$ cat src/rtl/wb_stage_sel_if.sv
// MEM->WB stage bus plus decode-stage forwarding taps, grouped for wb_stage_sel.
// Latency: n/a (signal bundle only).
// Backpressure: en/flush carry stall and bubble requests into the stage.
interface wb_stage_sel_if #(
   parameter int DATA_W = 32,
   parameter int NSRC   = 3,
   parameter int SEL_W  = 2,
   parameter int REG_AW = 5
);
   // pipeline control
   logic                   en;
   logic                   flush;
   // MEM-stage candidates
   logic                   m_valid;
   logic                   m_regwrite;
   logic [REG_AW-1:0]      m_rt;
   logic [REG_AW-1:0]      m_rd;
   logic [1:0]             m_a3sel;
   logic [SEL_W-1:0]       m_wdsel;
   logic [NSRC*DATA_W-1:0] m_src;
   logic [DATA_W-1:0]      m_pc;
   // decode-stage read taps
   logic [REG_AW-1:0]      d_rs;
   logic [REG_AW-1:0]      d_rt;
   logic [DATA_W-1:0]      d_rs_grf;
   logic [DATA_W-1:0]      d_rt_grf;
   // W-stage state toward the GRF
   logic                   w_valid;
   logic                   w_we;
   logic [REG_AW-1:0]      w_a3;
   logic [DATA_W-1:0]      w_wd;
   logic [DATA_W-1:0]      w_pc;
   // forwarded operands
   logic [DATA_W-1:0]      d_rs_fwd;
   logic [DATA_W-1:0]      d_rt_fwd;

   // pipeline side: drives MEM candidates and decode reads, sees W state
   modport master (
      output en, flush, m_valid, m_regwrite, m_rt, m_rd, m_a3sel, m_wdsel, m_src, m_pc,
      output d_rs, d_rt, d_rs_grf, d_rt_grf,
      input  w_valid, w_we, w_a3, w_wd, w_pc, d_rs_fwd, d_rt_fwd
   );

   // write-back stage side
   modport slave (
      input  en, flush, m_valid, m_regwrite, m_rt, m_rd, m_a3sel, m_wdsel, m_src, m_pc,
      input  d_rs, d_rt, d_rs_grf, d_rt_grf,
      output w_valid, w_we, w_a3, w_wd, w_pc, d_rs_fwd, d_rt_fwd
   );
endinterface

$ cat src/rtl/wb_stage_sel.sv
// MEM/WB register with A3/WD selection, gated GRF write enable and W->D forwarding.
// Latency: 1 cycle MEM->W; forwarding is combinational off the W registers.
// Backpressure: en=0 holds every register; flush loads a bubble and beats en.
// Optional: RETIRE_CNT_EN adds the 32-bit retire_cnt port and counter.
module wb_stage_sel #(
   parameter int DATA_W   = 32,
   parameter int NSRC     = 3,
   parameter int SEL_W    = 2,
   parameter int REG_AW   = 5,
   parameter int LINK_REG = 31
) (
   input  logic             clk,
   input  logic             reset_n,
   wb_stage_sel_if.slave    bus
`ifdef RETIRE_CNT_EN
   ,
   output logic [31:0]      retire_cnt
`endif
);

   logic              valid_q, valid_d;
   logic              we_q,    we_d;
   logic [REG_AW-1:0] a3_q,    a3_d;
   logic [DATA_W-1:0] wd_q,    wd_d;
   logic [DATA_W-1:0] pc_q,    pc_d;

   logic [REG_AW-1:0] a3_res;
   logic [DATA_W-1:0] wd_res;
   logic              capture;

   // capture happens only on an advancing, non-flushed edge
   assign capture = bus.en & ~bus.flush;

   // resolve destination register and write data from the MEM candidates
   always_comb begin
      a3_res = '0;
      wd_res = '0;
      unique case (bus.m_a3sel)
         2'd0:    a3_res = bus.m_rt;
         2'd1:    a3_res = bus.m_rd;
         2'd2:    a3_res = REG_AW'(LINK_REG);
         default: a3_res = '0;
      endcase
      // indices past the last real source fall through to the zero default
      for (int k = 0; k < NSRC; k++) begin
         if (bus.m_wdsel == SEL_W'(k)) begin
            wd_res = bus.m_src[k*DATA_W +: DATA_W];
         end
      end
   end

   // next-state: flush loads a bubble, capture loads MEM, otherwise hold
   always_comb begin
      valid_d = valid_q;
      we_d    = we_q;
      a3_d    = a3_q;
      wd_d    = wd_q;
      pc_d    = pc_q;
      if (bus.flush) begin
         valid_d = 1'b0;
         we_d    = 1'b0;
         a3_d    = '0;
         wd_d    = '0;
         pc_d    = '0;
      end else if (bus.en) begin
         valid_d = bus.m_valid;
         we_d    = bus.m_regwrite & bus.m_valid & (a3_res != '0);
         a3_d    = a3_res;
         wd_d    = wd_res;
         pc_d    = bus.m_pc;
      end
   end

   // W-stage registers
   always_ff @(posedge clk or negedge reset_n) begin
      if (!reset_n) begin
         valid_q <= 1'b0;
         we_q    <= 1'b0;
         a3_q    <= '0;
         wd_q    <= '0;
         pc_q    <= '0;
      end else begin
         valid_q <= valid_d;
         we_q    <= we_d;
         a3_q    <= a3_d;
         wd_q    <= wd_d;
         pc_q    <= pc_d;
      end
   end

   assign bus.w_valid = valid_q;
   assign bus.w_we    = we_q;
   assign bus.w_a3    = a3_q;
   assign bus.w_wd    = wd_q;
   assign bus.w_pc    = pc_q;

   // W->D bypass; we_q is already zero for $0, the explicit check keeps $0 safe regardless
   assign bus.d_rs_fwd = (we_q && (bus.d_rs != '0) && (bus.d_rs == a3_q)) ? wd_q : bus.d_rs_grf;
   assign bus.d_rt_fwd = (we_q && (bus.d_rt != '0) && (bus.d_rt == a3_q)) ? wd_q : bus.d_rt_grf;

`ifdef RETIRE_CNT_EN
   logic [31:0] cnt_q, cnt_d;

   // count valid instructions entering W; wraps naturally at 2^32
   always_comb begin
      cnt_d = cnt_q;
      if (capture && bus.m_valid) begin
         cnt_d = cnt_q + 32'd1;
      end
   end

   // retired-instruction counter register
   always_ff @(posedge clk or negedge reset_n) begin
      if (!reset_n) begin
         cnt_q <= '0;
      end else begin
         cnt_q <= cnt_d;
      end
   end

   assign retire_cnt = cnt_q;
`else
   logic unused_capture;
   assign unused_capture = capture;
`endif

endmodule

$ cat src/flat_wrapper.sv
// flat-port wrapper written by rule: the top's interface ports become plain ports
module wb_stage_sel_flat 
#(
   parameter int DATA_W   = 32,
   parameter int NSRC     = 3,
   parameter int SEL_W    = 2,
   parameter int REG_AW   = 5,
   parameter int LINK_REG = 31
)
  (clk, reset_n, bus_en, bus_flush, bus_m_valid, bus_m_regwrite, bus_m_rt, bus_m_rd, bus_m_a3sel, bus_m_wdsel, bus_m_src, bus_m_pc, bus_d_rs, bus_d_rt, bus_d_rs_grf, bus_d_rt_grf, bus_w_valid, bus_w_we, bus_w_a3, bus_w_wd, bus_w_pc, bus_d_rs_fwd, bus_d_rt_fwd);
  wb_stage_sel_if #(.DATA_W(DATA_W), .NSRC(NSRC), .SEL_W(SEL_W), .REG_AW(REG_AW)) bus_i ();
  input  logic clk;
  input  logic reset_n;
  input wire logic [$bits(bus_i.en)-1:0] bus_en;
  input wire logic [$bits(bus_i.flush)-1:0] bus_flush;
  input wire logic [$bits(bus_i.m_valid)-1:0] bus_m_valid;
  input wire logic [$bits(bus_i.m_regwrite)-1:0] bus_m_regwrite;
  input wire logic [$bits(bus_i.m_rt)-1:0] bus_m_rt;
  input wire logic [$bits(bus_i.m_rd)-1:0] bus_m_rd;
  input wire logic [$bits(bus_i.m_a3sel)-1:0] bus_m_a3sel;
  input wire logic [$bits(bus_i.m_wdsel)-1:0] bus_m_wdsel;
  input wire logic [$bits(bus_i.m_src)-1:0] bus_m_src;
  input wire logic [$bits(bus_i.m_pc)-1:0] bus_m_pc;
  input wire logic [$bits(bus_i.d_rs)-1:0] bus_d_rs;
  input wire logic [$bits(bus_i.d_rt)-1:0] bus_d_rt;
  input wire logic [$bits(bus_i.d_rs_grf)-1:0] bus_d_rs_grf;
  input wire logic [$bits(bus_i.d_rt_grf)-1:0] bus_d_rt_grf;
  output wire logic [$bits(bus_i.w_valid)-1:0] bus_w_valid;
  output wire logic [$bits(bus_i.w_we)-1:0] bus_w_we;
  output wire logic [$bits(bus_i.w_a3)-1:0] bus_w_a3;
  output wire logic [$bits(bus_i.w_wd)-1:0] bus_w_wd;
  output wire logic [$bits(bus_i.w_pc)-1:0] bus_w_pc;
  output wire logic [$bits(bus_i.d_rs_fwd)-1:0] bus_d_rs_fwd;
  output wire logic [$bits(bus_i.d_rt_fwd)-1:0] bus_d_rt_fwd;
  assign bus_i.en = bus_en;
  assign bus_i.flush = bus_flush;
  assign bus_i.m_valid = bus_m_valid;
  assign bus_i.m_regwrite = bus_m_regwrite;
  assign bus_i.m_rt = bus_m_rt;
  assign bus_i.m_rd = bus_m_rd;
  assign bus_i.m_a3sel = bus_m_a3sel;
  assign bus_i.m_wdsel = bus_m_wdsel;
  assign bus_i.m_src = bus_m_src;
  assign bus_i.m_pc = bus_m_pc;
  assign bus_i.d_rs = bus_d_rs;
  assign bus_i.d_rt = bus_d_rt;
  assign bus_i.d_rs_grf = bus_d_rs_grf;
  assign bus_i.d_rt_grf = bus_d_rt_grf;
  assign bus_w_valid = bus_i.w_valid;
  assign bus_w_we = bus_i.w_we;
  assign bus_w_a3 = bus_i.w_a3;
  assign bus_w_wd = bus_i.w_wd;
  assign bus_w_pc = bus_i.w_pc;
  assign bus_d_rs_fwd = bus_i.d_rs_fwd;
  assign bus_d_rt_fwd = bus_i.d_rt_fwd;
  wb_stage_sel #(.DATA_W(DATA_W), .NSRC(NSRC), .SEL_W(SEL_W), .REG_AW(REG_AW), .LINK_REG(LINK_REG)) u_core (.clk(clk), .reset_n(reset_n), .bus(bus_i));
endmodule
$ cat config.mk
export PLATFORM = asap7
export DESIGN_NAME = wb_stage_sel_flat
export DESIGN_NICKNAME = d
export VERILOG_FILES = /design/src/rtl/wb_stage_sel_if.sv /design/src/rtl/wb_stage_sel.sv /design/src/flat_wrapper.sv
export SDC_FILE = /design/constraint.sdc
export NUM_CORES = 1
export LEC_CHECK = 0
export ABC_AREA = 1
export BUFFER_PORTS_ARGS = -buffer_cell BUFx4_ASAP7_75t_R
export CORE_MARGIN = 1
export CORE_UTILIZATION = 50
export CORNER = TC
export CTS_BUF_LIST = BUFx8_ASAP7_75t_R
export DETAILED_ROUTE_END_ITERATION = 10
export GPL_ROUTABILITY_DRIVEN = 0
export PLACE_DENSITY = 0.86
export SETUP_SLACK_MARGIN = 2.0
export SYNTH_ARGS = -nofsm -noshare
export SYNTH_HDL_FRONTEND = slang
export SYNTH_SLANG_ARGS = --single-unit
$ cat constraint.sdc
# times in ps, capacitances in fF
create_clock -name clk -period 400 [get_ports clk]
set_clock_uncertainty 20 [all_clocks]
set_input_delay 0 -clock clk [delete_from_list [all_inputs] [get_ports clk]]
set_output_delay 0 -clock clk [all_outputs]
set_load 2 [all_outputs]
==> results.cfg, run 1 <==
[global_route]
grt_remaining_overflow = 0
use_m4 = 0.0619
grt-busiest-layer = M3
grtUsagem3 = 0.322
grt_pass1_wl_um = 4590
use_m2 = 0.315
grt_max_degree = 72
gr-usage-all-layers = 0.156
grt_pass1_vias = 8775

[routing]
viasPerCell = 6.73
remaining_drc_errors = 0
m4WireLength_um = 495
first_pass_iters = 4
totalWireLength_um = 3260
drt_iter0_drc = 252
wl_m3_um = 1590
wl_m2_um = 938
wl_per_cell_um = 2.30
vias = 9514
ant_nets = 0

[worst_setup_path]
worstPathRequired_ps = 380
path_max_fanout = 22
startpoint_type = flop
endpoint_kind = primary output
crit_type = reg2out
critical_path_arrival_ps = 375

[synth]
netlist_area_um2 = 88.4
netlist_instances = 631
synth.distinct_cells = 25
syn_area_per_cell_um2 = 0.140
yosys_warnings = 1
seq_area_frac_synth = 0.305
ys_seq_elements = 71

[timing]
fmax_mhz = 2530
relSlewSlack = 0.350
final.min_clock_period_ps = 395
hold_viol_final = 0
setup_ws_ps = 4.80
timing.setup.tns_ps = 0
drv_slew = 0
grt_setup_unrepaired = no
min_period_over_period = 0.988
setup_viol = 0
tightestPinTransition_ps = 208

[cts]
clockBufferDepth = 2
cts.clk_slew.worst_paths_ps = 19
cts_buffers = 9
clkLatencyLatePin_ps = 54
cts-htree-levels = 3
clkSinkCount = 71
root_buffer = BUFx8
cts_tree = done

[layout]
mostFrequentLayoutCells = BUFx4 (356), BUFx2 (285), OAI21x1 (135)
layout_commonest_cell = BUFx4
syn2layout_area_growth_pct = 68.6
nets = 1535
drive_above_1_share = 0.566
n_antenna_cell = 0
fillers = 651
final_cells = 1414

[place]
pre_cts_ws_ps = 71.7
placedCellCount = 1111
portBuffers = 356
hpwl_um = 2120

[floorplanning]
rows = 48
chipWidth_um = 15.3
fp.coreArea_um2 = 171
die_y_um = 15.3
dieArea_um2 = 234
io_pins = 357
initial_core_util = 0.515

[power_and_ir_drop]
vdd_ir_drop_max_mv = 2.45
p_per_area_mw_per_mm2 = 4490
p_leak_nw = 124

[status]
status = finished clean

[run]
maxCapViolations = 0

[hold_path]
hold_path.class = in2reg
## Yosys cell counts, drive strengths merged
cell / number / area [um2]
OAI21: 135 / 15.7
INV: 90 / 4.37
NAND2: 73 / 8.02
DFFASRHQN: 71 / 26.9
NAND3: 69 / 11.1
AO22: 65 / 8.53
BUF: 54 / 6.12
AND3: 33 / 2.89
NOR2: 16 / 1.63
XNOR2: 6 / 0.962
AO32: 5 / 0.583
XOR2: 4 / 0.642
OR3: 3 / 0.262
AND2: 2 / 0.175
AO21: 2 / 0.175
AOI21: 2 / 0.233
TIEHI: 1 / 0.0437
## cell families (layout without fill, tap and decap cells)
group / count (synthesis) / after routing / synth area share
buffers and inverters: 144 / 761 / 0.119
DFF: 71 / 71 / 0.305
and+or+nand+nor: 196 / 196 / 0.272
other: 1 / 71 / 0.000495
AOI/OAI and AO/OA: 209 / 209 / 0.286
xor gates and xnor gates: 10 / 10 / 0.0181
## power by group
part / total, mW / internal (mW) / switching (mW)
clock network: 0.182 / 0.0924 / 0.0893
registers: 0.176 / 0.163 / 0.0128
logic: 0.311 / 0.167 / 0.144
total: 0.669 / 0.423 / 0.246
## per-layer routing
metal,vias to the layer above,share of wire
M1,3433,-
M2,4903,0.29
M3,937,0.49
M4,241,0.15
M5,0,0.071
M6,0,0
M7,-,0
## timing repair
item	in CTS	in global routing
hold buffers	227	59
endpoints found under the setup margin	0	7
setup buffers	0	1
endpoints found under the hold margin	142	14
## layout make-up
class	instances	area [um2]	share of cell area
Sequential cell	71	26.9	0.181
Inverter	90	4.39	0.0295
Multi-Input combinational cell	415	50.9	0.342
Clock buffer	10	1.75	0.0117
Tie cell	71	3.11	0.0208
Timing Repair Buffer	655	58.6	0.393
Tap cell	96	2.80	0.0188
Clock inverter	6	0.539	0.00362
## stage by stage
stage           util  hold slack, ps  power (mW)  area [um2]
2_1_floorplan      -           -41.2       0.312        91.4
3_3_place_gp   0.733            11.0       0.429         126
3_5_place_dp   0.733            11.3       0.431         126
4_1_cts        0.843           -26.9       0.646         145
5_1_grt        0.869           0.920       0.685         149
6_report       0.869            2.55       0.669         149
## state kept, by name, indices dropped and copies added (netlist names)
register            flops
u_core.bus.w_valid      1
u_core.bus.w_a3         5
u_core.bus.w_wd        32
u_core.bus.w_pc        32
u_core.bus.w_we         1
## final timing paths
kind	startpoint	end	slack, ps	cells past startpoint
worst max-delay path	u_core.bus.w_a3[3]$_DFFE_PN0P_	bus_d_rt_fwd[23]	5	7
worst min-delay path	bus_m_rt[1]	u_core.bus.w_a3[1]$_DFFE_PN0P_	3	4
worst max register to register	u_core.bus.w_a3[3]$_DFFE_PN0P_	u_core.bus.w_a3[3]$_DFFE_PN0P_	213	3
worst min register to register	u_core.bus.w_wd[0]$_DFFE_PN0P_	u_core.bus.w_wd[0]$_DFFE_PN0P_	54	2
max in group asynchronous	reset_n	u_core.bus.w_wd[7]$_DFFE_PN0P_	296	6
min in group asynchronous	reset_n	u_core.bus.w_pc[21]$_DFFE_PN0P_	12	6
## critical path, cell delays in order, from the launching register on
cell and delay [ps]:
DFFASRHQNx1 81, XOR2x2 40, NAND3x1 21, NOR2x2 40, BUFx6f 43, NAND3x1 35, NAND2x2 12, BUFx4 28
No activity file was read; power rests on OpenSTA's default activity.
==> run 2: changes to the inputs <==
--- a/config.mk
+++ b/config.mk
@@ -5,7 +5,6 @@
 export SDC_FILE = /design/constraint.sdc
 export NUM_CORES = 1
 export LEC_CHECK = 0
-export ABC_AREA = 1
 export BUFFER_PORTS_ARGS = -buffer_cell BUFx4_ASAP7_75t_R
 export CORE_MARGIN = 1
 export CORE_UTILIZATION = 50
@@ -13,7 +12,7 @@
 export CTS_BUF_LIST = BUFx8_ASAP7_75t_R
 export DETAILED_ROUTE_END_ITERATION = 10
 export GPL_ROUTABILITY_DRIVEN = 0
-export PLACE_DENSITY = 0.86
+export PLACE_DENSITY = 0.89
 export SETUP_SLACK_MARGIN = 2.0
 export SYNTH_ARGS = -nofsm -noshare
 export SYNTH_HDL_FRONTEND = slang
==> results.cfg, run 2 <==
[status]
status = finished clean

[global_route]
gr-usage-all-layers = 0.182
grt_pass1_vias = 8056
grt_pass1_wl_um = 4700
grt_max_degree = 72
grt_remaining_overflow = 0

[place]
hpwl_um = 2020
placed_area_um2 = 114
portBuffers = 356
placedCellCount = 1048

[cts]
clkSinkCount = 71
cts_tree = done
clockBufferDepth = 2
cts-htree-levels = 3
clkLatencyLatePin_ps = 54
cts.clk_slew.worst_paths_ps = 16
root_buffer = BUFx8
cts_buffers = 9

[routing]
remaining_drc_errors = 0
drt_iter0_drc = 371
ant_nets = 0
totalWireLength_um = 3120
wl_per_cell_um = 2.50
vias = 8953
first_pass_iters = 4
viasPerCell = 7.18

[synth]
synth_flop_cell = DFFASRHQNx1
yosys_warnings = 1
netlist.area_leader.share = 0.358
syn_area_per_cell_um2 = 0.131
netlist_instances = 573
ys_top_cells_by_count = INVx1 (77), DFFASRHQNx1 (71), OA211x2 (66), NOR2x1 (65), BUFx2 (41)
post-synth-top-count-cell = INVx1
synth.distinct_cells = 30
seq_area_frac_synth = 0.358
netlist_area_um2 = 75.2
yosys.area.top_type = DFFASRHQNx1
synth_area_leaders = DFFASRHQNx1 (36%), OA211x2 (10%), NOR2x1 (7.6%), AO221x1 (7.0%), AO22x2 (5.8%)
synth_async_sr_flop_share = 1.00
ys_seq_elements = 71

[worst_setup_path]
endpoint_kind = primary output
cp_num_buf_inv = 2
path_cells = AO221x1 > OR5x1 > BUFx4 > AO21x2 > BUFx4
r2r-start = u_core.bus.w_wd[31]$_DFFE_PN0P_
worstPathRequired_ps = 380
cpMostUsedCell = BUFx4
critical_path_arrival_ps = 361
path_max_fanout = 29
reg2reg_slack_ps = 216
slowest_stage = DFFASRHQNx1
critPathTopFamily = flip-flops
startpoint_type = flop
cpPeakStageDelay_ps = 87
cp-startpoint = u_core.bus.w_a3[4]$_DFFE_PN0P_
crit_type = reg2out
ff2ff_path_depth = 3
rr_endpoint = u_core.bus.w_wd[31]$_DFFE_PN0P_

[floorplanning]
dieArea_um2 = 203
die_y_um = 14.3
initial_core_util = 0.507
chipWidth_um = 14.3
fp.coreArea_um2 = 148
rows = 45
io_pins = 357

[layout]
syn2layout_area_growth_pct = 71.8
finalInstanceArea_um2 = 129
n_antenna_cell = 0
mostFrequentLayoutCells = BUFx4 (357), BUFx2 (181), INVx1 (77)
nets = 1374
fillers = 571
regArea_um2 = 26.9
final_cells = 1247
multiInputGateArea_um2 = 39.9
drive_above_1_share = 0.643
layout_commonest_cell = BUFx4

[timing]
setup_viol = 0
fmax_mhz = 2620
relSlewSlack = 0.467
hold_viol_final = 0
drv_slew = 0
whs_ps = 0.264
grt_setup_unrepaired = no
final.min_clock_period_ps = 381
timing.setup.tns_ps = 0
min_period_over_period = 0.953
tightestPinTransition_ps = 170

[power_and_ir_drop]
vdd_ir_drop_max_mv = 2.20
p_leak_nw = 107
p_per_area_mw_per_mm2 = 4740

[hold_path]
hold_path.class = in2async

[run]
maxCapViolations = 0
[run 2: worst reg2reg max path, stage delays in order (launching register included)]
cell,delay (ps)
DFFASRHQNx1,76
INVx1,22
OA211x2,31
BUFx2,19
[run 2: how the worst max path moves through the flow]
stage | cells after the start | slack [ps] | end
floorplan | 7 | 119 | bus_d_rs_fwd[10]
global placement | 6 | 76 | bus_d_rs_fwd[0]
detailed placement | 6 | 73 | bus_d_rs_fwd[0]
CTS | 6 | 14 | bus_d_rs_fwd[0]
global route | 6 | 8 | bus_d_rs_fwd[22]
finish | 5 | 19 | bus_d_rs_fwd[0]
[run 2: area by class of cell]
type,count,area share
timing repair buffer,550,0.394
inverter,79,0.0273
multi-input combinational,370,0.309
clock inverter,6,0.00339
tie,71,0.0240
clock buffer,10,0.0135
sequential,71,0.208
tap,90,0.0203
[run 2: power breakdown]
part,leakage (nW),switching [mW],internal (mW),total (mW)
Clock,2.85,0.0832,0.0903,0.173
Sequential,11.2,0.0167,0.160,0.177
Combinational,93.1,0.102,0.160,0.262
[run 2: layer usage]
layer | global-route usage | routed length [um] | vias to the layer above
M1 | - | - | 3092
M2 | 0.398 | 936 | 4503
M3 | 0.347 | 1420 | 1147
M4 | 0.0929 | 594 | 211
M5 | 0.0572 | 167 | 0
M6 | 0 | 0 | 0
M7 | 0 | 0 | -
[run 2: repair_timing]
item	4_1_cts	5_1_grt
setup endpoints to repair	0	1
hold buffers	182	0
endpoints found under the hold margin	142	0
setup buffers	0	1
[run 2: logic make-up (layout without fill, tap and decap cells)]
family                 Yosys count  count (layout)  share of synthesized area
AO/OA/AOI/OAI                  221             221                      0.349
AND/OR/NAND/NOR                143             143                      0.168
buffers and inverters          131             645                      0.111
flip-flops                      71              71                      0.358
XOR/XNOR                         6               6                     0.0128
other                            1              71                   0.000582
[run 2: stage by stage]
step                 util  total power [mW]  setup slack (ps)
finish              0.871             0.613              18.7
global route        0.871             0.626              8.25
CTS                 0.870             0.602              13.6
detailed placement  0.765             0.400              72.9
global placement    0.765             0.398              76.3
floorplan               -             0.284               119
